This run uses the IHP SG13G2 PDK with a modified .lib file. The gates' delay, capacitance and power values were changed, so the results differ from those of the original IHP SG13G2. The other PDK files (.lef, .gds, wire RC) are unchanged.

$ cat src/rtl/array_0_2_port_ctrl.sv
// Requester-side controller for the single RW port of the 8192x5 SRAM macro:
// zero-fills the array after reset, then maps a request stream onto port cycles.
module array_0_2_port_ctrl #(
  parameter int ADDR_W = 13,
  parameter int DATA_W = 5,
  parameter int INIT_EN = 1,
  parameter logic [DATA_W-1:0] INIT_VALUE = '0
) (
  input  logic              clock,
  input  logic              reset_n,
  input  logic              req_valid,
  output logic              req_ready,
  input  logic              req_write,
  input  logic [ADDR_W-1:0] req_addr,
  input  logic [DATA_W-1:0] req_wdata,
  output logic              resp_valid,
  input  logic              resp_ready,
  output logic [DATA_W-1:0] resp_data,
  output logic              init_done,
  output logic [ADDR_W-1:0] mem_RW0_addr,
  output logic              mem_RW0_en,
  output logic              mem_RW0_wmode,
  output logic [DATA_W-1:0] mem_RW0_wdata,
  input  logic [DATA_W-1:0] mem_RW0_rdata
);

  typedef enum logic {ST_INIT, ST_RUN} state_t;

  localparam state_t RESET_STATE = (INIT_EN != 0) ? ST_INIT : ST_RUN;
  localparam logic [ADDR_W-1:0] LAST_ADDR = '1;
  localparam logic [ADDR_W-1:0] ONE = {{(ADDR_W-1){1'b0}}, 1'b1};

  state_t            state_q, state_d;
  logic [ADDR_W-1:0] init_cnt_q, init_cnt_d;
  logic              rd_pend_q, rd_pend_d;
  logic              resp_valid_q, resp_valid_d;
  logic [DATA_W-1:0] resp_data_q, resp_data_d;

  logic stall;
  logic accept;
  logic capture;

  always_comb begin
    state_d       = state_q;
    init_cnt_d    = init_cnt_q;
    stall         = 1'b0;
    accept        = 1'b0;
    req_ready     = 1'b0;
    mem_RW0_en    = 1'b0;
    mem_RW0_wmode = 1'b0;
    mem_RW0_addr  = '0;
    mem_RW0_wdata = '0;

    case (state_q)
      ST_INIT: begin
        mem_RW0_en    = 1'b1;
        mem_RW0_wmode = 1'b1;
        mem_RW0_addr  = init_cnt_q;
        mem_RW0_wdata = INIT_VALUE;
        if (init_cnt_q == LAST_ADDR) begin
          state_d = ST_RUN;
        end else begin
          init_cnt_d = init_cnt_q + ONE;
        end
      end
      ST_RUN: begin
        // Holding the port idle while stalled keeps the pending read data on the macro output.
        stall     = rd_pend_q && resp_valid_q && !resp_ready;
        req_ready = !stall;
        accept    = req_valid && !stall;
        if (accept) begin
          mem_RW0_en    = 1'b1;
          mem_RW0_wmode = req_write;
          mem_RW0_addr  = req_addr;
          mem_RW0_wdata = req_wdata;
        end
      end
    endcase

    if (!reset_n) begin
      req_ready     = 1'b0;
      accept        = 1'b0;
      mem_RW0_en    = 1'b0;
      mem_RW0_wmode = 1'b0;
      mem_RW0_addr  = '0;
      mem_RW0_wdata = '0;
    end

    // A write accepted alongside the capture commits after it, so the capture sees old data.
    capture      = rd_pend_q && !stall;
    rd_pend_d    = (accept && !req_write) || stall;
    resp_valid_d = capture || (resp_valid_q && !resp_ready);
    resp_data_d  = capture ? mem_RW0_rdata : resp_data_q;
  end

  always_ff @(posedge clock) begin
    if (!reset_n) begin
      state_q      <= RESET_STATE;
      init_cnt_q   <= '0;
      rd_pend_q    <= 1'b0;
      resp_valid_q <= 1'b0;
      resp_data_q  <= '0;
    end else begin
      state_q      <= state_d;
      init_cnt_q   <= init_cnt_d;
      rd_pend_q    <= rd_pend_d;
      resp_valid_q <= resp_valid_d;
      resp_data_q  <= resp_data_d;
    end
  end

  assign resp_valid = resp_valid_q;
  assign resp_data  = resp_data_q;
  assign init_done  = (state_q == ST_RUN);

endmodule

$ cat config.mk
export PLATFORM = ihp-sg13g2
export DESIGN_NAME = array_0_2_port_ctrl
export DESIGN_NICKNAME = d
export VERILOG_FILES = /design/src/rtl/array_0_2_port_ctrl.sv
export SDC_FILE = /design/constraint.sdc
export NUM_CORES = 1
export LEC_CHECK = 0
export BUFFER_PORTS_ARGS = -buffer_cell sg13g2_buf_4
export CAP_MARGIN = 10
export CORE_MARGIN = 20
export CORE_UTILIZATION = 45
export DETAILED_ROUTE_END_ITERATION = 12
export LIB_FILES = /design/modified/sg13g2_stdcell_typ_1p20V_25C.lib
export PLACE_DENSITY_LB_ADDON = 0.12
export SLEW_MARGIN = 20
export SYNTH_ARGS = -nofsm -noshare
export SYNTH_HDL_FRONTEND = slang
export SYNTH_SLANG_ARGS = --single-unit
$ cat constraint.sdc
create_clock -name clock -period 0.8 [get_ports clock]
set_input_delay 0.16 -clock clock [delete_from_list [all_inputs] [get_ports clock]]
set_output_delay 0.16 -clock clock [all_outputs]
set_load 0.005 [all_outputs]
$ cat ihp-sg13g2_excerpts/config.mk
# Excerpt of ihp-sg13g2/config.mk
# A value set with ?= is a default, which the design's own settings replace.
export DONT_USE_CELLS += \
sg13g2_lgcp_1 \
sg13g2_sighold \
sg13g2_slgcp_1 \
sg13g2_dfrbp_2
export IO_PLACER_V ?= Metal2
export IO_PLACER_H ?= Metal3
export MIN_ROUTING_LAYER    ?= Metal2
export MAX_ROUTING_LAYER    ?= Metal5
$ cat ihp-sg13g2_excerpts/tech.lef
# Excerpt of ihp-sg13g2/lef/sg13g2_tech.lef
LAYER Metal1
  TYPE ROUTING ;
  DIRECTION HORIZONTAL ;
  PITCH 0.42 ;
  WIDTH 0.16 ;
END Metal1
LAYER Metal2
  TYPE ROUTING ;
  DIRECTION VERTICAL ;
  PITCH 0.48 ;
  WIDTH 0.20 ;
END Metal2
LAYER Metal3
  TYPE ROUTING ;
  DIRECTION HORIZONTAL ;
  PITCH 0.42 ;
  WIDTH 0.20 ;
END Metal3
LAYER Metal4
  TYPE ROUTING ;
  DIRECTION VERTICAL ;
  PITCH 0.48 ;
  WIDTH 0.20 ;
END Metal4
LAYER Metal5
  TYPE ROUTING ;
  DIRECTION HORIZONTAL ;
  PITCH 0.42 ;
  WIDTH 0.20 ;
END Metal5
# Excerpt of ihp-sg13g2/lef/sg13g2_stdcell.lef
SITE CoreSite
  CLASS CORE ;
  SIZE 0.48 BY 3.78 ;
END CoreSite
$ cat ihp-sg13g2_excerpts/setRC.tcl
# Excerpt of ihp-sg13g2/setRC.tcl
# kohm/um and pF/um, for estimates until the routed wires are extracted.
set_layer_rc -layer Metal2 -resistance 2.53519E-03 -capacitance 1.69121E-04
set_layer_rc -layer Metal3 -resistance 1.54329E-03 -capacitance 1.82832E-04
set_layer_rc -layer Metal4 -resistance 6.31424E-04 -capacitance 1.66454E-04
set_layer_rc -layer Metal5 -resistance 6.84051E-04 -capacitance 8.57431E-05
set_wire_rc -signal -resistance 2.07259E-03 -capacitance 1.73072E-04
set_wire_rc -clock -resistance 2.48603E-03 -capacitance 1.44812E-04
$ cat ihp-sg13g2_excerpts/modified/cells.lib
/* modified .lib (not the original values) */
/* An excerpt, not the whole library; the values are the modified ones that the flow read. It holds,
   for a selection of cell families, the type with the most total area after synthesis (run 1). Some
   cells of the worst setup path after synthesis (run 1) are included. Delay tables are given for
   some arcs of that path, cut to the rows and columns near its slews and loads. Where several
   tables fit an arc's edges, the slowest sets its delay; tables that set no delay on this path are
   left out. Further tables are examples, with their first few index points only. Everything else is
   left out. */
/* /design/modified/sg13g2_stdcell_typ_1p20V_25C.lib (modified) */
library (sg13g2_stdcell_typ_1p20V_25C) {
  delay_model : table_lookup;
  capacitive_load_unit (1,pf);
  leakage_power_unit : "1pW";
  time_unit : "1ns";
  voltage_unit : "1V";
  nom_voltage : 1.2;
  power_lut_template (POWER_7x7ds1) {
    variable_1 : input_transition_time;
    variable_2 : total_output_net_capacitance;
  }
  lu_table_template (TIMING_DELAY_7x7ds1) {
    variable_1 : input_net_transition;
    variable_2 : total_output_net_capacitance;
  }
  power_lut_template (passive_POWER_7x1ds1) {
    variable_1 : input_transition_time;
  }
  cell (sg13g2_a21o_1) {
    area : 12.7008;
    cell_leakage_power : 220.031;
    pin (X) {
      direction : "output";
      function : "((A1*A2)+B1)";
      internal_power () {
        related_pin : "B1";
        rise_power (POWER_7x7ds1) {
          index_1 ("0.0186, 0.0966, 0.174");
          index_2 ("0.001, 0.0234");
          values ( \
            "0.00528143, 0.00563309", \
            "0.00498057, 0.00527902", \
            "0.00498656, 0.00518531" \
          );
        }
      }
    }
    pin (A1) {
      direction : "input";
      capacitance : 0.00317957;
    }
    pin (A2) {
      direction : "input";
      capacitance : 0.00328459;
    }
    pin (B1) {
      direction : "input";
      capacitance : 0.00307901;
    }
  }
  cell (sg13g2_a221oi_1) {
    area : 14.5152;
    pin (Y) {
      direction : "output";
      function : "!((A1*A2)+(B1*B2)+C1)";
      timing () {
        related_pin : "A2";
        timing_sense : negative_unate;
        timing_type : combinational;
        when : "(A1 * B1 * !B2 * !C1)";
        cell_rise (TIMING_DELAY_7x7ds1) {
          index_1 ("0.0186, 0.0966, 0.174");
          index_2 ("0.001, 0.0234");
          values ( \
            "0.117435, 0.315096", \
            "0.147399, 0.346305", \
            "0.167756, 0.36949" \
          );
        }
      }
    }
    pin (A1) {
      direction : "input";
      capacitance : 0.00347086;
    }
    pin (A2) {
      direction : "input";
      capacitance : 0.00351289;
    }
    pin (B1) {
      direction : "input";
      capacitance : 0.0034217;
    }
    pin (B2) {
      direction : "input";
      capacitance : 0.00353409;
    }
    pin (C1) {
      direction : "input";
      capacitance : 0.0033414;
    }
  }
  cell (sg13g2_and2_1) {
    area : 9.072;
    cell_leakage_power : 152.747;
    pin (X) {
      direction : "output";
      function : "(A*B)";
      timing () {
        related_pin : "A";
        timing_sense : positive_unate;
        timing_type : combinational;
        cell_rise (TIMING_DELAY_7x7ds1) {
          index_1 ("0.0186, 0.0966, 0.174");
          index_2 ("0.001, 0.0234");
          values ( \
            "0.0543639, 0.110767", \
            "0.0807595, 0.137961", \
            "0.098081, 0.15596" \
          );
        }
      }
      internal_power () {
        related_pin : "B";
        rise_power (POWER_7x7ds1) {
          index_1 ("0.0186, 0.0966, 0.174");
          index_2 ("0.001, 0.0234");
          values ( \
            "0.0116016, 0.0121991", \
            "0.0112355, 0.0117704", \
            "0.0111689, 0.0116148" \
          );
        }
      }
    }
    pin (A) {
      direction : "input";
      capacitance : 0.00239001;
    }
    pin (B) {
      direction : "input";
      capacitance : 0.00238395;
    }
  }
  cell (sg13g2_buf_1) {
    area : 7.2576;
    cell_leakage_power : 173.198;
    pin (X) {
      direction : "output";
      function : "A";
      timing () {
        related_pin : "A";
        timing_sense : positive_unate;
        timing_type : combinational;
        cell_rise (TIMING_DELAY_7x7ds1) {
          index_1 ("0.0186, 0.0966, 0.174");
          index_2 ("0.001, 0.0234, 0.039");
          values ( \
            "0.0273355, 0.0634233, 0.0873901", \
            "0.0456359, 0.0820754, 0.106081", \
            "0.0570834, 0.0939284, 0.117889" \
          );
        }
      }
    }
    pin (A) {
      direction : "input";
      capacitance : 0.00244446;
    }
  }
  cell (sg13g2_dfrbpq_1) {
    area : 48.9888;
    cell_leakage_power : 949.56;
    pin (Q) {
      direction : "output";
      function : "IQ";
      timing () {
        related_pin : "CLK";
        timing_sense : non_unate;
        timing_type : rising_edge;
        cell_rise (TIMING_DELAY_7x7ds1) {
          index_1 ("0.0186, 0.0966, 0.174");
          index_2 ("0.001, 0.0234");
          values ( \
            "0.115671, 0.163951", \
            "0.143473, 0.192179", \
            "0.162468, 0.211085" \
          );
        }
      }
    }
    pin (CLK) {
      direction : "input";
      capacitance : 0.00335131;
      internal_power () {
        rise_power (passive_POWER_7x1ds1) {
          index_1 ("0.0186, 0.0966, 0.174");
          values ( \
            "0.0164597, 0.0158841, 0.0159235" \
          );
        }
      }
    }
    pin (D) {
      direction : "input";
      capacitance : 0.00171774;
    }
    pin (RESET_B) {
      direction : "input";
      capacitance : 0.00615486;
    }
    ff (IQ,IQN) {
      clear : "RESET_B'";
      clocked_on : "CLK";
      next_state : "D";
    }
  }
  cell (sg13g2_inv_1) {
    area : 5.4432;
    cell_leakage_power : 71.8236;
    pin (Y) {
      direction : "output";
      function : "!(A)";
      timing () {
        related_pin : "A";
        timing_sense : negative_unate;
        timing_type : combinational;
        cell_rise (TIMING_DELAY_7x7ds1) {
          index_1 ("0.0186, 0.0966, 0.174");
          index_2 ("0.001, 0.0234");
          values ( \
            "0.0183026, 0.0755582", \
            "0.0354517, 0.113367", \
            "0.0440188, 0.143317" \
          );
        }
      }
    }
    pin (A) {
      direction : "input";
      capacitance : 0.00286745;
    }
  }
  cell (sg13g2_mux2_1) {
    area : 18.144;
    cell_leakage_power : 219.242;
    pin (X) {
      direction : "output";
      function : "(!S*A0)+(S*A1)";
      timing () {
        related_pin : "A0";
        timing_sense : positive_unate;
        timing_type : combinational;
        cell_rise (TIMING_DELAY_7x7ds1) {
          index_1 ("0.0186, 0.0966");
          index_2 ("0.001, 0.0234, 0.039");
          values ( \
            "0.0707639, 0.134018, 0.173778", \
            "0.102573, 0.166126, 0.205972" \
          );
        }
      }
    }
    pin (A0) {
      direction : "input";
      capacitance : 0.00291958;
    }
    pin (A1) {
      direction : "input";
      capacitance : 0.00302884;
    }
    pin (S) {
      direction : "input";
      capacitance : 0.00530283;
    }
  }
  cell (sg13g2_nand2_1) {
    area : 7.2576;
    cell_leakage_power : 103.994;
    pin (Y) {
      direction : "output";
      function : "!(A*B)";
    }
    pin (A) {
      direction : "input";
      capacitance : 0.00317452;
    }
    pin (B) {
      direction : "input";
      capacitance : 0.00327593;
    }
  }
  cell (sg13g2_nand3_1) {
    area : 9.072;
    pin (Y) {
      direction : "output";
      function : "!(A*B*C)";
      timing () {
        related_pin : "B";
        timing_sense : negative_unate;
        timing_type : combinational;
        cell_fall (TIMING_DELAY_7x7ds1) {
          index_1 ("0.174, 0.3294, 0.6408");
          index_2 ("0.001, 0.0234");
          values ( \
            "0.054969, 0.145128", \
            "0.0681389, 0.17586", \
            "0.0863881, 0.225543" \
          );
        }
      }
    }
    pin (A) {
      direction : "input";
      capacitance : 0.00316775;
    }
    pin (B) {
      direction : "input";
      capacitance : 0.00331044;
    }
    pin (C) {
      direction : "input";
      capacitance : 0.00327709;
    }
  }
  cell (sg13g2_nor3_1) {
    area : 9.072;
    cell_leakage_power : 95.0841;
    pin (Y) {
      direction : "output";
      function : "!(A+B+C)";
    }
    pin (A) {
      direction : "input";
      capacitance : 0.00406482;
    }
    pin (B) {
      direction : "input";
      capacitance : 0.00408005;
    }
    pin (C) {
      direction : "input";
      capacitance : 0.00391333;
    }
  }
  cell (sg13g2_nor4_2) {
    area : 21.7728;
    pin (Y) {
      direction : "output";
      function : "!(A+B+C+D)";
      timing () {
        related_pin : "B";
        timing_sense : negative_unate;
        timing_type : combinational;
        cell_rise (TIMING_DELAY_7x7ds1) {
          index_1 ("0.0966, 0.174, 0.3294");
          index_2 ("0.001, 0.0468");
          values ( \
            "0.12123, 0.375275", \
            "0.136421, 0.394811", \
            "0.157352, 0.431854" \
          );
        }
      }
    }
    pin (A) {
      direction : "input";
      capacitance : 0.00777449;
    }
    pin (B) {
      direction : "input";
      capacitance : 0.00771817;
    }
    pin (C) {
      direction : "input";
      capacitance : 0.00765728;
    }
    pin (D) {
      direction : "input";
      capacitance : 0.00747086;
    }
  }
  cell (sg13g2_o21ai_1) {
    area : 9.072;
    cell_leakage_power : 164.632;
    pin (Y) {
      direction : "output";
      function : "!((A1+A2)*B1)";
      timing () {
        related_pin : "A1";
        timing_sense : negative_unate;
        timing_type : combinational;
        cell_rise (TIMING_DELAY_7x7ds1) {
          index_1 ("0.0186, 0.0966, 0.174");
          index_2 ("0.001, 0.0234");
          values ( \
            "0.0641678, 0.214682", \
            "0.0915344, 0.245791", \
            "0.109329, 0.272414" \
          );
        }
      }
    }
    pin (A1) {
      direction : "input";
      capacitance : 0.00364127;
    }
    pin (A2) {
      direction : "input";
      capacitance : 0.00360785;
    }
    pin (B1) {
      direction : "input";
      capacitance : 0.0034664;
    }
  }
  cell (sg13g2_or3_1) {
    area : 12.7008;
    cell_leakage_power : 229.215;
    pin (X) {
      direction : "output";
      function : "(A+B+C)";
      timing () {
        related_pin : "A";
        timing_sense : positive_unate;
        timing_type : combinational;
        cell_rise (TIMING_DELAY_7x7ds1) {
          index_1 ("0.0186, 0.0966");
          index_2 ("0.001, 0.0234, 0.039");
          values ( \
            "0.0471262, 0.0965038, 0.128412", \
            "0.0769727, 0.126638, 0.158517" \
          );
        }
      }
    }
    pin (A) {
      direction : "input";
      capacitance : 0.00332061;
    }
    pin (B) {
      direction : "input";
      capacitance : 0.00323537;
    }
    pin (C) {
      direction : "input";
      capacitance : 0.00307594;
    }
  }
  cell (sg13g2_tiehi) {
    area : 7.2576;
    cell_leakage_power : 91.7444;
    pin (L_HI) {
      direction : "output";
      function : "1";
    }
  }
}
(results with the modified .lib)
---- Use of the excerpt's cells after synthesis (run 1) ----
cells by type
  cell type         number  area (um^2)
  dfrbpq_1          21      1,028.8
  and2_1            24      217.7
  a21o_1            14      177.8
  mux2_1            8       145.2
  nor3_1            9       81.6
  o21ai_1           7       63.5
  nand2_1           7       50.8
  nand3_1           5       45.4
  buf_1             6       43.5
  nor4_2            2       43.5
  inv_1             6       32.7
  or3_1             2       25.4
  a221oi_1          1       14.5
  tiehi             1       7.3
  other types (12)  34      337.4
  total             147     2,315.1

---- Slew, load and delay along the worst setup path after synthesis (run 1) ----
Ideal clock, no wire load.
launch
  path type ............................... reg-to-reg
  launch clock arrival .................... 0.0000 ns
arcs
  cell type  arc       edges         slew at the input (ns)  fanout  load (pF)  cell delay (ns)
  dfrbpq_1   CLK to Q  rise to rise  0.0000                  7       0.0221     0.1545
  nand3_1    A to Y    rise to fall  0.0727                  4       0.0197     0.1039
  nor4_2     B to Y    fall to rise  0.1056                  9       0.0296     0.2820
  nand3_1    B to Y    rise to fall  0.2810                  1       0.0035     0.0752
  a221oi_1   A2 to Y   fall to rise  0.0497                  1       0.0017     0.1356
at the end point
  arrival time ............................ 0.7512 ns
  data required time ...................... 0.6969 ns
  path slack .............................. -0.0543 ns

(results with the modified .lib)
==> results.rst, run 1 <==
.. list-table::
   :header-rows: 1

   * - Metric
     - Value
   * - Outcome
     - complete, but fails checks
   * - Failing checks
     - setup timing
   * - CTS tree
     - done
   * - Vertical die dimension
     - 112 um
   * - Critical path's top delay family
     - simple AND/OR/NAND/NOR gates
   * - GR Metal4 Demand/Resource
     - 0%
   * - Commonest cells after routing, fill and taps aside
     - buf_4 (63), buf_1 (28), and2_1 (23), tiehi (21)
   * - Number of max-fanout violations in the final report
     - 0
   * - Measured slew at the worst slew-check pin
     - 0.110 ns
   * - Power share of the sequential group
     - 74.5%
   * - Switch Pwr
     - 0.355 mW
   * - Startpoint types
     - register
   * - Count of buffer and inverter cells on the critical path
     - 2
   * - Share of layout cells above drive strength 1
     - 34.5%
   * - Final TNS setup
     - -0.505 ns
   * - Comb power frac
     - 5.3%
   * - Largest incremental delay on the critical path
     - 0.13 ns
   * - Worst-path clk slew
     - 0.03 ns
   * - Number of I/O pins
     - 56
   * - Switching share of total power
     - 12.3%
   * - Clock Skews
     - 0.00261 ns
   * - Antenna violations before repair
     - 0
   * - P per Cell Area
     - 774 mW/mm^2
   * - Metal3 routed WL
     - 2.34 mm
   * - Hold slack final
     - 0.187 ns
   * - Number of nets in the layout
     - 291
   * - Synthesis-to-layout area growth
     - 61.1%
   * - Cell area after placement
     - 0.00349 sq mm
   * - Metal2 routing resource usage after global routing
     - 19.5%
   * - Dominant synthesized flop cell
     - dfrbpq_1
   * - Setup repair after global routing missed its margin
     - yes
   * - Count of max-cap constraint violations
     - 0
   * - Final critical path time including I/O delays and setup
     - 0.830 ns
   * - Number of setup violations in the final report
     - 20
   * - Endpoint kind of the worst setup timing path
     - primary output
   * - Final setup slack of the worst path
     - -0.0304 ns
   * - Via density
     - 5.16
   * - Clk pwr share
     - 20.2%
   * - Core outline area
     - 0.00487 sq mm
   * - Via count of the first global-routing pass
     - 1355
   * - Yosys reg bits
     - 21
   * - Via total after detailed routing
     - 1362
   * - Max Freq
     - 1200 MHz
   * - Number of pins with negative max-slew slack in the final report
     - 0
   * - Classification of the worst-slack hold path
     - in -> reg
   * - Quantity of I/O buffers inserted on ports
     - 55
   * - Combined area of the multi-input logic cells
     - 0.00123 sq mm
   * - Area occupied by registers
     - 0.00104 sq mm
   * - Chain of cells forming the critical path
     - nand3b_1 -> nor2b_2 -> and2_2 -> buf_8 -> a21o_1 -> buf_4
   * - Metal4 wire len
     - 100 um
   * - Seq/Total Area, Yosys
     - 44.4%
   * - Most Used Layer, Global Route
     - Metal2
   * - Number of H-tree levels
     - 2
   * - Remaining max-slew budget at the tightest pin
     - 95.6%
   * - TritonCTS Buffers
     - 5
   * - Average wire per standard cell
     - 22.8 um
   * - Final weighted congestion in routability-driven placement
     - 0.557
   * - DR DRC count
     - 0
   * - Metal2 Wirelength
     - 3.59 mm
   * - Final count of hold timing violations
     - 0
   * - Final ANT Viol Nets
     - 0
   * - Starting Density
     - 47.6%
   * - Die footprint
     - 0.0125 sq mm
   * - Cell count after synthesis
     - 147
   * - First-pass GRT wire length
     - 9.01 mm
   * - Distinct cells, synth
     - 26
   * - Synthesized cell area
     - 0.00232 sq mm
   * - Leading cell type in the layout, fill and taps excluded
     - buf_4
   * - Overall global routing resource usage
     - 6.69%
   * - Horizontal die dimension
     - 112 um
   * - Number of detailed-routing iterations run before antenna repair
     - 4
   * - Peak supply drop
     - 0.00678 V
   * - CP Data Required Time
     - 0.64 ns
   * - Fin cells
     - 264
   * - Number of sinks on the clock net
     - 21
   * - Final clock period utilization by the worst path
     - 104%
   * - Data arrival time of the critical path
     - 0.67 ns
   * - Synthesized area per cell
     - 15.7 sq um
   * - Latest clock arrival within the worst-skew pair
     - 0.10 ns
   * - Worst setup timing slack at the placement stage
     - -0.0421 ns
   * - Buffer type at the clock tree root
     - buf_4
   * - Diode count
     - 0
   * - Maximum number of buffers from clock root to sink
     - 2
   * - 1st-iter DRT viols
     - 97
   * - Largest net degree at the start of global routing
     - 9
   * - Number of filler cells placed in the layout
     - 219
   * - Type of the worst setup path
     - reg -> out
   * - Tap cell instance count
     - 0
   * - Remaining global-route overflow
     - 0
   * - Metal3 Usage GRT
     - 8.70%
   * - Final cell area excluding filler cells
     - 0.00373 sq mm
   * - Internal portion of total power
     - 2.53 mW
   * - Inst Count DP
     - 248
   * - Syn. warnings
     - 1
   * - HPWL after DPL
     - 4.92 mm
   * - CP max FO
     - 7
   * - Slowest-stage cell, CP
     - dfrbpq_2
   * - Cell Rows
     - 18
   * - Wirelength, routed
     - 6.02 mm
   * - Leak
     - 155 nW
kinds of logic after synthesis:
logic type,after synthesis,share of synthesized area [%]
and+or+nand+nor,75,31.4
AOI/OAI and AO/OA,30,14.3
DFF,21,44.4
buffers and inverters,12,3.29
muxes,8,6.27
other,1,0.313
flip-flops by register name, indices dropped and copies added, names as in the netlist:
name / cells
init_cnt_q: 13
resp_data: 5
init_done: 1
rd_pend_q: 1
resp_valid: 1
layer usage:
| layer | vias up | share of wire, % |
|---|---|---|
| Metal1 | 748 | - |
| Metal2 | 593 | 60 |
| Metal3 | 21 | 39 |
| Metal4 | 0 | 1.7 |
| Metal5 | - | 0 |
tightest hold or removal path, delay by kind of cell:
family,cells,cell delay [ns]
compound gates,1,0.04
buf+inv,1,0.03
simple gates,1,0.03
cell usage after synthesis (2+ instances only):
cell	instances	share of area, %
and2_1	24	9.4
dfrbpq_1	21	44
a21o_1	14	7.7
nor3_1	9	3.5
mux2_1	8	6.3
a21oi_1	7	2.7
nand2_1	7	2.2
nor2_1	7	2.2
o21ai_1	7	2.7
buf_1	6	1.9
inv_1	6	1.4
nand3_1	5	2.0
nand4_1	4	1.9
nor2b_1	4	1.6
and4_1	3	1.9
nand3b_1	2	1.1
nor4_2	2	1.9
or2_1	2	0.78
or3_1	2	1.1
worst paths after layout:
| check | slack (ns) | endpoint | depth (start not counted) | start |
|---|---|---|---|---|
| setup reg to reg | 0.05 | init_cnt_q[12] | 7 | init_cnt_q[4] |
| hold reg to reg | 0.23 | rd_pend_q | 2 | init_done |
| setup / recovery | -0.03 | mem_RW0_addr[8] | 6 | rd_pend_q |
| hold / removal | 0.19 | rd_pend_q | 3 | reset_n |
power groups by stage:
stage | logic [mW] | registers, mW | clock network [mW]
floorplan | 0.0516 | 2.17 | 0
global placement | 0.145 | 2.16 | 0
detailed placement | 0.149 | 2.17 | 0
CTS | 0.150 | 2.15 | 0.597
global route | 0.165 | 2.15 | 0.638
finish | 0.153 | 2.15 | 0.582
repair_timing:
item / in CTS / in global routing
pin swaps: 20 / 8
setup endpoints to repair: 20 / 29
resized for setup: 9 / 8
hold buffers: 0 / 0
setup buffers: 2 / 6
area by class of cell:
| cell class | count | share of cell area [%] |
|---|---|---|
| repair buffers | 95 | 30.9 |
| clock buffers | 8 | 3.11 |
| multi-input cells | 113 | 33.1 |
| inverters | 6 | 0.875 |
| flip-flops and latches | 21 | 27.9 |
| tie cells | 21 | 4.09 |
stage by stage:
stage / power [mW] / util [%]
finish: 2.89 / 76.7
global route: 2.95 / 76.7
CTS: 2.90 / 75.1
detailed placement: 2.31 / 71.6
global placement: 2.31 / 71.6
floorplan: 2.22 / -
Note: power is estimated with default switching activity, not from simulation.
==> inputs of run 2 (changes only) <==
GPL_TIMING_DRIVEN = 0   (was not set)
MAX_ROUTING_LAYER = Metal4   (was not set)
SKIP_CTS_REPAIR_TIMING = 1   (was not set)
(results with the modified .lib)
==> run 2 against run 1 <==
Effect of this change:
- the run still ends with setup timing unresolved
- sequential cell count is the same
- cell area rose by 3.5%
- critical path depth up 2
- clock-buffer cell count did not move
- global-route usage up 2.5 points
- register-to-register slack got worse by 0.10 ns
- via count is 10% higher
- final cell count grew 3.8%
- non-clock buffer count grew 10
- combinational power grew 5%
- sequential power about the same
==> results.rst, run 2 (synthesis gave the netlist of run 1 again) <==
.. list-table::
   :header-rows: 1

   * - Metric
     - Value
   * - Max Freq
     - 1100 MHz (was 1200 MHz)
   * - Overall global routing resource usage
     - 9.22% (was 6.69%)
   * - CP Data Required Time
     - 0.64 ns (about the same)
   * - Average wire per standard cell
     - 24.1 um (was 22.8 um)
   * - Remaining max-slew budget at the tightest pin
     - 93.3% (was 95.6%)
   * - Number of I/O pins
     - 56 (unchanged)
   * - Number of detailed-routing iterations run before antenna repair
     - 4 (unchanged)
   * - Remaining global-route overflow
     - 0 (unchanged)
   * - Quantity of I/O buffers inserted on ports
     - 55 (unchanged)
   * - Number of filler cells placed in the layout
     - 207 (was 219)
   * - Type of the worst setup path
     - reg -> out (unchanged)
   * - Data arrival time of the critical path
     - 0.75 ns (was 0.67 ns)
   * - Die footprint
     - 0.0125 sq mm (unchanged)
   * - CP max FO
     - 8 (was 7)
   * - Startpoint types
     - register (unchanged)
   * - Inst Count DP
     - 229 (was 248)
   * - Peak supply drop
     - 0.00777 V (was 0.00678 V)
   * - TritonCTS Buffers
     - 5 (unchanged)
   * - Share of layout cells above drive strength 1
     - 35.8% (was 34.5%)
   * - Starting Density
     - 47.6% (unchanged)
   * - Setup repair after global routing missed its margin
     - yes (unchanged)
   * - Measured slew at the worst slew-check pin
     - 0.168 ns (was 0.110 ns)
   * - Number of H-tree levels
     - 2 (unchanged)
   * - Leak
     - 148 nW (was 155 nW)
   * - Design Power
     - 2.91 mW (was 2.89 mW)
   * - Synthesis-to-layout area growth
     - 66.8% (was 61.1%)
   * - Area occupied by registers
     - 0.00105 sq mm (was 0.00104 sq mm)
   * - CTS tree
     - done (unchanged)
   * - First-pass GRT wire length
     - 8.91 mm (was 9.01 mm)
   * - Leading cell type in the layout, fill and taps excluded
     - buf_4 (unchanged)
   * - Via density
     - 5.47 (was 5.16)
   * - Number of nets in the layout
     - 301 (was 291)
   * - Final setup slack of the worst path
     - -0.111 ns (was -0.0304 ns)
   * - Latest clock arrival within the worst-skew pair
     - 0.10 ns (about the same)
   * - Outcome
     - complete, but fails checks (unchanged)
   * - Number of pins with negative max-slew slack in the final report
     - 0 (unchanged)
   * - Buffer type at the clock tree root
     - buf_4 (unchanged)
   * - Clock Skews
     - 0.00233 ns (was 0.00261 ns)
   * - Final clock period utilization by the worst path
     - 114% (was 104%)
   * - Tap cell instance count
     - 0 (unchanged)
   * - Fin cells
     - 274 (was 264)
   * - Cell Rows
     - 18 (unchanged)
   * - Antenna violations before repair
     - 0 (unchanged)
   * - Largest incremental delay on the critical path
     - 0.14 ns (was 0.13 ns)
   * - Vertical die dimension
     - 112 um (unchanged)
   * - Worst setup timing slack at the placement stage
     - -0.185 ns (was -0.0421 ns)
   * - Number of setup violations in the final report
     - 22 (was 20)
   * - Commonest cells after routing, fill and taps aside
     - buf_4 (68), buf_1 (33), and2_1 (23), tiehi (21), a21o_1 (14) (was buf_4 (63), buf_1 (28), and2_1 (23), tiehi (21))
   * - Final weighted congestion in routability-driven placement
     - 0.701 (was 0.557)
   * - Classification of the worst-slack hold path
     - in -> reg (unchanged)
   * - Slowest-stage cell, CP
     - dfrbpq_2 (unchanged)
   * - Count of max-cap constraint violations
     - 0 (unchanged)
   * - Final ANT Viol Nets
     - 0 (unchanged)
   * - 1st-iter DRT viols
     - 169 (was 97)
   * - Horizontal die dimension
     - 112 um (unchanged)
   * - Via count of the first global-routing pass
     - 1314 (was 1355)
   * - Core outline area
     - 0.00487 sq mm (unchanged)
   * - Chain of cells forming the critical path
     - nand3b_1 -> nor2b_2 -> and2_2 -> buf_4 -> buf_8 -> buf_8 -> a21o_1 -> buf_4 (was nand3b_1 -> nor2b_2 -> and2_2 -> buf_8 -> a21o_1 -> buf_4)
   * - Via total after detailed routing
     - 1500 (was 1362)
   * - DR DRC count
     - 0 (unchanged)
   * - Top register by number of flip-flops
     - init_cnt_q (unchanged)
   * - HPWL after DPL
     - 4.78 mm (was 4.92 mm)
   * - Final count of hold timing violations
     - 0 (unchanged)
   * - Max reg flops
     - 13 (unchanged)
   * - Number of sinks on the clock net
     - 21 (unchanged)
   * - Number of max-fanout violations in the final report
     - 0 (unchanged)
   * - Wirelength, routed
     - 6.59 mm (was 6.02 mm)
   * - Combined area of the multi-input logic cells
     - 0.00124 sq mm (was 0.00123 sq mm)
   * - Final critical path time including I/O delays and setup
     - 0.911 ns (was 0.830 ns)
   * - Maximum number of buffers from clock root to sink
     - 2 (unchanged)
   * - Failing checks
     - setup timing (unchanged)
   * - Endpoint kind of the worst setup timing path
     - primary output (unchanged)
   * - Worst-path clk slew
     - 0.03 ns (about the same)
   * - Diode count
     - 0 (unchanged)
   * - Largest net degree at the start of global routing
     - 9 (unchanged)
   * - P per Cell Area
     - 753 mW/mm^2 (was 774 mW/mm^2)
==> run 2: cell type report <==
cell class,count,area share (%)
multi-input cells,113,32.0
inverters,6,0.846
tie cells,21,3.95
repair buffers,99,31.4
clock buffers,8,3.01
plain buffers,6,1.69
flip-flops and latches,21,27.1
==> run 2: through the flow <==
| stage | cell area (sq um) | TNS [ns] | hold WS, ns | utilization, % |
|---|---|---|---|---|
| finish | 3860 | -1.64 | 0.193 | 79.3 |
| global route | 3860 | -2.65 | 0.195 | 79.3 |
| CTS | 3430 | -6.25 | 0.187 | 70.5 |
| detailed placement | 3320 | -4.38 | 0.248 | 68.2 |
| global placement | 3270 | -3.82 | 0.243 | 67.1 |
| floorplan | 2470 | -0.142 | 0.227 | - |
==> run 2: worst max-delay path, delay by kind of cell, from the launching register on <==
| kind | cells | cell delay, ns |
|---|---|---|
| AOI/OAI and AO/OA | 1 | 0.11 |
| buffers and inverters | 4 | 0.16 |
| DFF | 1 | 0.14 |
| and+or+nand+nor | 3 | 0.25 |
==> run 2: layer usage <==
metal / GRT usage, % / vias up / routed length, um
Metal5: - / - / 0
Metal4: 0.196 / 0 / 282
Metal3: 9.13 / 59 / 2440
Metal2: 18.4 / 675 / 3880
Metal1: - / 766 / -
==> run 2: final timing paths <==
path / startpoint / end / slack (ns) / depth (start not counted)
hold reg to reg: resp_valid / rd_pend_q / 0.25 / 2
setup / recovery: rd_pend_q / mem_RW0_addr[10] / -0.11 / 8
setup reg to reg: init_cnt_q[3] / init_cnt_q[11] / -0.05 / 5
hold / removal: req_valid / rd_pend_q / 0.19 / 3
==> run 2: power by group <==
group / internal (mW) / switching (mW)
registers: 2.14 / 0.00896
logic: 0.0909 / 0.0697
clock network: 0.301 / 0.292
==> inputs of run 3 (changes only) <==
ABC_AREA = 1   (was not set)
(results with the modified .lib)
==> run 3 against run 2 <==
Effect of this change:
- the flow still finishes with violations (setup timing)
- sequential share of layout area decreased by 1.5 points
- clock skew increased by 0.0012 ns
- clock power decreased by 2%
- global-route usage decreased by 0.56 points
- largest power group unchanged
- routed wire length decreased by 2.0%
- via count increased by 1.5%
- final cell count increased by 15%
- critical path depth increased by 5
==> results.rst, run 3 <==
.. list-table::
   :header-rows: 1

   * - Metric
     - Value
   * - Outcome
     - complete, but fails checks (unchanged)
   * - Failing checks
     - setup timing (unchanged)
   * - Top register by number of flip-flops
     - init_cnt_q (unchanged)
   * - Clock Skews
     - 0.00349 ns (was 0.00233 ns)
   * - Yosys reg bits
     - 21 (unchanged)
   * - Final count of hold timing violations
     - 0 (unchanged)
   * - Type of the worst setup path
     - reg -> out (unchanged)
   * - Final clock period utilization by the worst path
     - 109% (was 114%)
   * - Metal3 routed WL
     - 2.38 mm (was 2.44 mm)
   * - Leading cell type in the layout, fill and taps excluded
     - buf_4 (unchanged)
   * - Synthesized cell area
     - 0.00248 sq mm (was 0.00232 sq mm)
   * - Switching share of total power
     - 12.5% (was 12.8%)
   * - Measured slew at the worst slew-check pin
     - 0.109 ns (was 0.168 ns)
   * - Max Freq
     - 1150 MHz (was 1100 MHz)
   * - Dominant cell type by area after synthesis
     - dfrbpq_1 (unchanged)
   * - Leak
     - 150 nW (was 148 nW)
   * - CTS tree
     - done (unchanged)
   * - Number of nets in the layout
     - 342 (was 301)
   * - Final setup slack of the worst path
     - -0.0683 ns (was -0.111 ns)
   * - Final weighted congestion in routability-driven placement
     - 0.630 (was 0.701)
   * - Wirelength, routed
     - 6.47 mm (was 6.59 mm)
   * - HPWL after DPL
     - 4.57 mm (was 4.78 mm)
   * - Peak supply drop
     - 0.00859 V (was 0.00777 V)
   * - P per Cell Area
     - 713 mW/mm^2 (was 753 mW/mm^2)
   * - Average wire per standard cell
     - 20.5 um (was 24.1 um)
   * - Synthesis-to-layout area growth
     - 63.4% (was 66.8%)
   * - Internal portion of total power
     - 2.53 mW (was 2.54 mW)
   * - Maximum number of buffers from clock root to sink
     - 2 (unchanged)
   * - Vertical die dimension
     - 114 um (was 112 um)
   * - Count of max-cap constraint violations
     - 0 (unchanged)
   * - Synthesized area per cell
     - 12.1 sq um (was 15.7 sq um)
   * - Dominant synthesized flop cell
     - dfrbpq_1 (unchanged)
   * - Number of setup violations in the final report
     - 29 (was 22)
   * - Classification of the worst-slack hold path
     - in -> reg (unchanged)
   * - Number of I/O pins
     - 56 (unchanged)
   * - CP max FO
     - 8 (unchanged)
   * - Data arrival time of the critical path
     - 0.71 ns (was 0.75 ns)
   * - Top cells by area, synth
     - dfrbpq_1 (42%), nand2_1 (15%), inv_1 (10%) (was dfrbpq_1 (44%), and2_1 (9.4%), a21o_1 (7.7%))
   * - Number of pins with negative max-slew slack in the final report
     - 0 (unchanged)
   * - Starting Density
     - 49.2% (was 47.6%)
   * - GR Metal4 Demand/Resource
     - 0% (was 0.196%)
   * - Distinct cells, synth
     - 16 (was 26)
   * - Synth top area share
     - 41.5% (was 44.4%)
   * - Setup slack on the worst flop-to-flop path
     - -0.07 ns (was -0.05 ns)
   * - Metal2 routing resource usage after global routing
     - 16.5% (was 18.4%)
   * - Buffer type at the clock tree root
     - buf_4 (unchanged)
   * - DR DRC count
     - 0 (unchanged)
   * - Metal2 Wirelength
     - 3.80 mm (was 3.88 mm)
   * - TritonCTS Buffers
     - 5 (unchanged)
   * - Final ANT Viol Nets
     - 0 (unchanged)
   * - Cell count after synthesis
     - 205 (was 147)
   * - Core outline area
     - 0.00503 sq mm (was 0.00487 sq mm)
   * - Power share of the sequential group
     - 74.5% (was 74.1%)
   * - Number of sinks on the clock net
     - 21 (unchanged)
   * - Via count of the first global-routing pass
     - 1457 (was 1314)
   * - Via density
     - 4.83 (was 5.47)
   * - Diode count
     - 0 (unchanged)
   * - Commonest cells after routing, fill and taps aside
     - buf_4 (60), nand2_1 (38), inv_1 (36), nand3_1 (25), tiehi (21) (was buf_4 (68), buf_1 (33), and2_1 (23), tiehi (21), a21o_1 (14))
   * - Remaining global-route overflow
     - 0 (unchanged)
   * - Syn. warnings
     - 1 (unchanged)
   * - Number of filler cells placed in the layout
     - 221 (was 207)
   * - Most Used Layer, Global Route
     - Metal2 (unchanged)
   * - Antenna violations before repair
     - 0 (unchanged)
   * - Tap cell instance count
     - 0 (unchanged)
   * - Max reg flops
     - 13 (unchanged)
   * - Startpoint types
     - register (unchanged)
   * - 1st-iter DRT viols
     - 125 (was 169)
   * - Switch Pwr
     - 0.359 mW (was 0.371 mW)
   * - Cell with the most instances after synthesis
     - nand2_1 (was and2_1)
   * - Design Power
     - 2.89 mW (was 2.91 mW)
   * - Comb power frac
     - 5.4% (was 5.5%)
   * - Number of H-tree levels
     - 2 (unchanged)
   * - Seq/Total Area, Yosys
     - 41.5% (was 44.4%)
   * - Horizontal die dimension
     - 114 um (was 112 um)
   * - Clk pwr share
     - 20.1% (was 20.4%)
   * - Metal4 wire len
     - 286 um (was 282 um)
   * - Via total after detailed routing
     - 1523 (was 1500)
   * - CP Data Required Time
     - 0.64 ns (about the same)
   * - Largest net degree at the start of global routing
     - 9 (unchanged)
   * - Share of layout cells above drive strength 1
     - 35.9% (was 35.8%)
   * - Overall global routing resource usage
     - 8.66% (was 9.22%)
   * - Quantity of I/O buffers inserted on ports
     - 54 (was 55)
   * - Latest clock arrival within the worst-skew pair
     - 0.10 ns (about the same)
   * - Worst-path clk slew
     - 0.02 ns (was 0.03 ns)
   * - Number of detailed-routing iterations run before antenna repair
     - 4 (unchanged)
   * - First-pass GRT wire length
     - 8.84 mm (was 8.91 mm)
   * - Endpoint kind of the worst setup timing path
     - primary output (unchanged)
   * - End-of-flow core utilization
     - 80.5% (was 79.3%)
   * - Cell Rows
     - 18 (unchanged)
   * - Setup repair after global routing missed its margin
     - yes (unchanged)
   * - Number of max-fanout violations in the final report
     - 0 (unchanged)
   * - Final critical path time including I/O delays and setup
     - 0.868 ns (was 0.911 ns)
   * - Metal3 Usage GRT
     - 9.26% (was 9.13%)
   * - Die footprint
     - 0.0130 sq mm (was 0.0125 sq mm)
   * - Remaining max-slew budget at the tightest pin
     - 95.6% (was 93.3%)
   * - Most frequent cells after synthesis
     - nand2_1 (52), inv_1 (47), nand3_1 (25) (was and2_1 (24), dfrbpq_1 (21), a21o_1 (14))
-- run 3: cell types whose count changed in the layout (fill, tap and decap cells not counted), moves of 12 or more --
cell / delta
nand2b_1: +13
nand3_1: +20
nand2_1: +31
and2_1: -23
nand2_2: +16
o21ai_1: +12
a21o_1: -13
inv_2: +13
inv_1: +30
buf_1: -13
-- run 3: power by group through the flow --
stage / clock (mW) / sequential [mW] / combinational (mW)
floorplan: 0 / 2.16 / 0.0576
global placement: 0 / 2.16 / 0.137
detailed placement: 0 / 2.16 / 0.142
CTS: 0.597 / 2.14 / 0.143
global route: 0.643 / 2.15 / 0.170
finish: 0.581 / 2.15 / 0.155
-- run 3: kinds of logic after synthesis --
logic type | synth area share [%]
buffers and inverters | 14.8
DFF | 41.5
and+or+nand+nor | 33.6
xor gates and xnor gates | 2.34
other | 0.293
AOI/OAI and AO/OA | 7.47
-- run 3: per-layer routing --
layer | vias up | share of wire (%)
Metal5 | - | 0
Metal4 | 0 | 4.4
Metal3 | 48 | 37
Metal2 | 634 | 59
Metal1 | 841 | -
-- run 3: area by class of cell --
| type | instances | area, sq um | area share, % |
|---|---|---|---|
| Buffer | 6 | 83.5 | 2.06 |
| Tie cell | 21 | 152 | 3.77 |
| Inverter | 53 | 341 | 8.43 |
| Sequential cell | 21 | 1040 | 25.6 |
| Clock buffer | 8 | 116 | 2.87 |
| Multi-Input combinational cell | 124 | 1120 | 27.8 |
| Timing Repair Buffer | 82 | 1190 | 29.5 |
-- run 3: worst max-delay path: stages, from the launching register on --
cell and delay, ns:
dfrbpq_1 0.13, nand2b_1 0.03, inv_2 0.03, nand2_2 0.02, nand3_1 0.05, inv_2 0.04
nand2_2 0.04, buf_8 0.04, inv_8 0.02, buf_8 0.04, buf_16 0.04, nand2_2 0.02
o21ai_1 0.05, buf_4 0.07
-- run 3: path summary, 6_finish.rpt --
check / to / from / cells past startpoint
worst min-delay path: resp_data[2] / mem_RW0_rdata[2] / 4
worst max register to register: init_cnt_q[8] / init_cnt_q[0] / 13
worst max-delay path: mem_RW0_addr[6] / resp_valid / 13
worst min register to register: init_cnt_q[12] / init_cnt_q[12] / 2
-- run 3: metrics by stage --
step	hold WS [ns]	area [sq um]	cells	setup TNS, ns	setup slack (ns)
detailed placement	0.216	3460	286	-3.95	-0.266
finish	0.191	4050	315	-1.25	-0.0683
global placement	0.213	3410	279	-2.81	-0.176
floorplan	0.202	2630	225	0	0.0169
CTS	0.186	3580	294	-5.22	-0.300
global route	0.189	4050	315	-3.23	-0.146
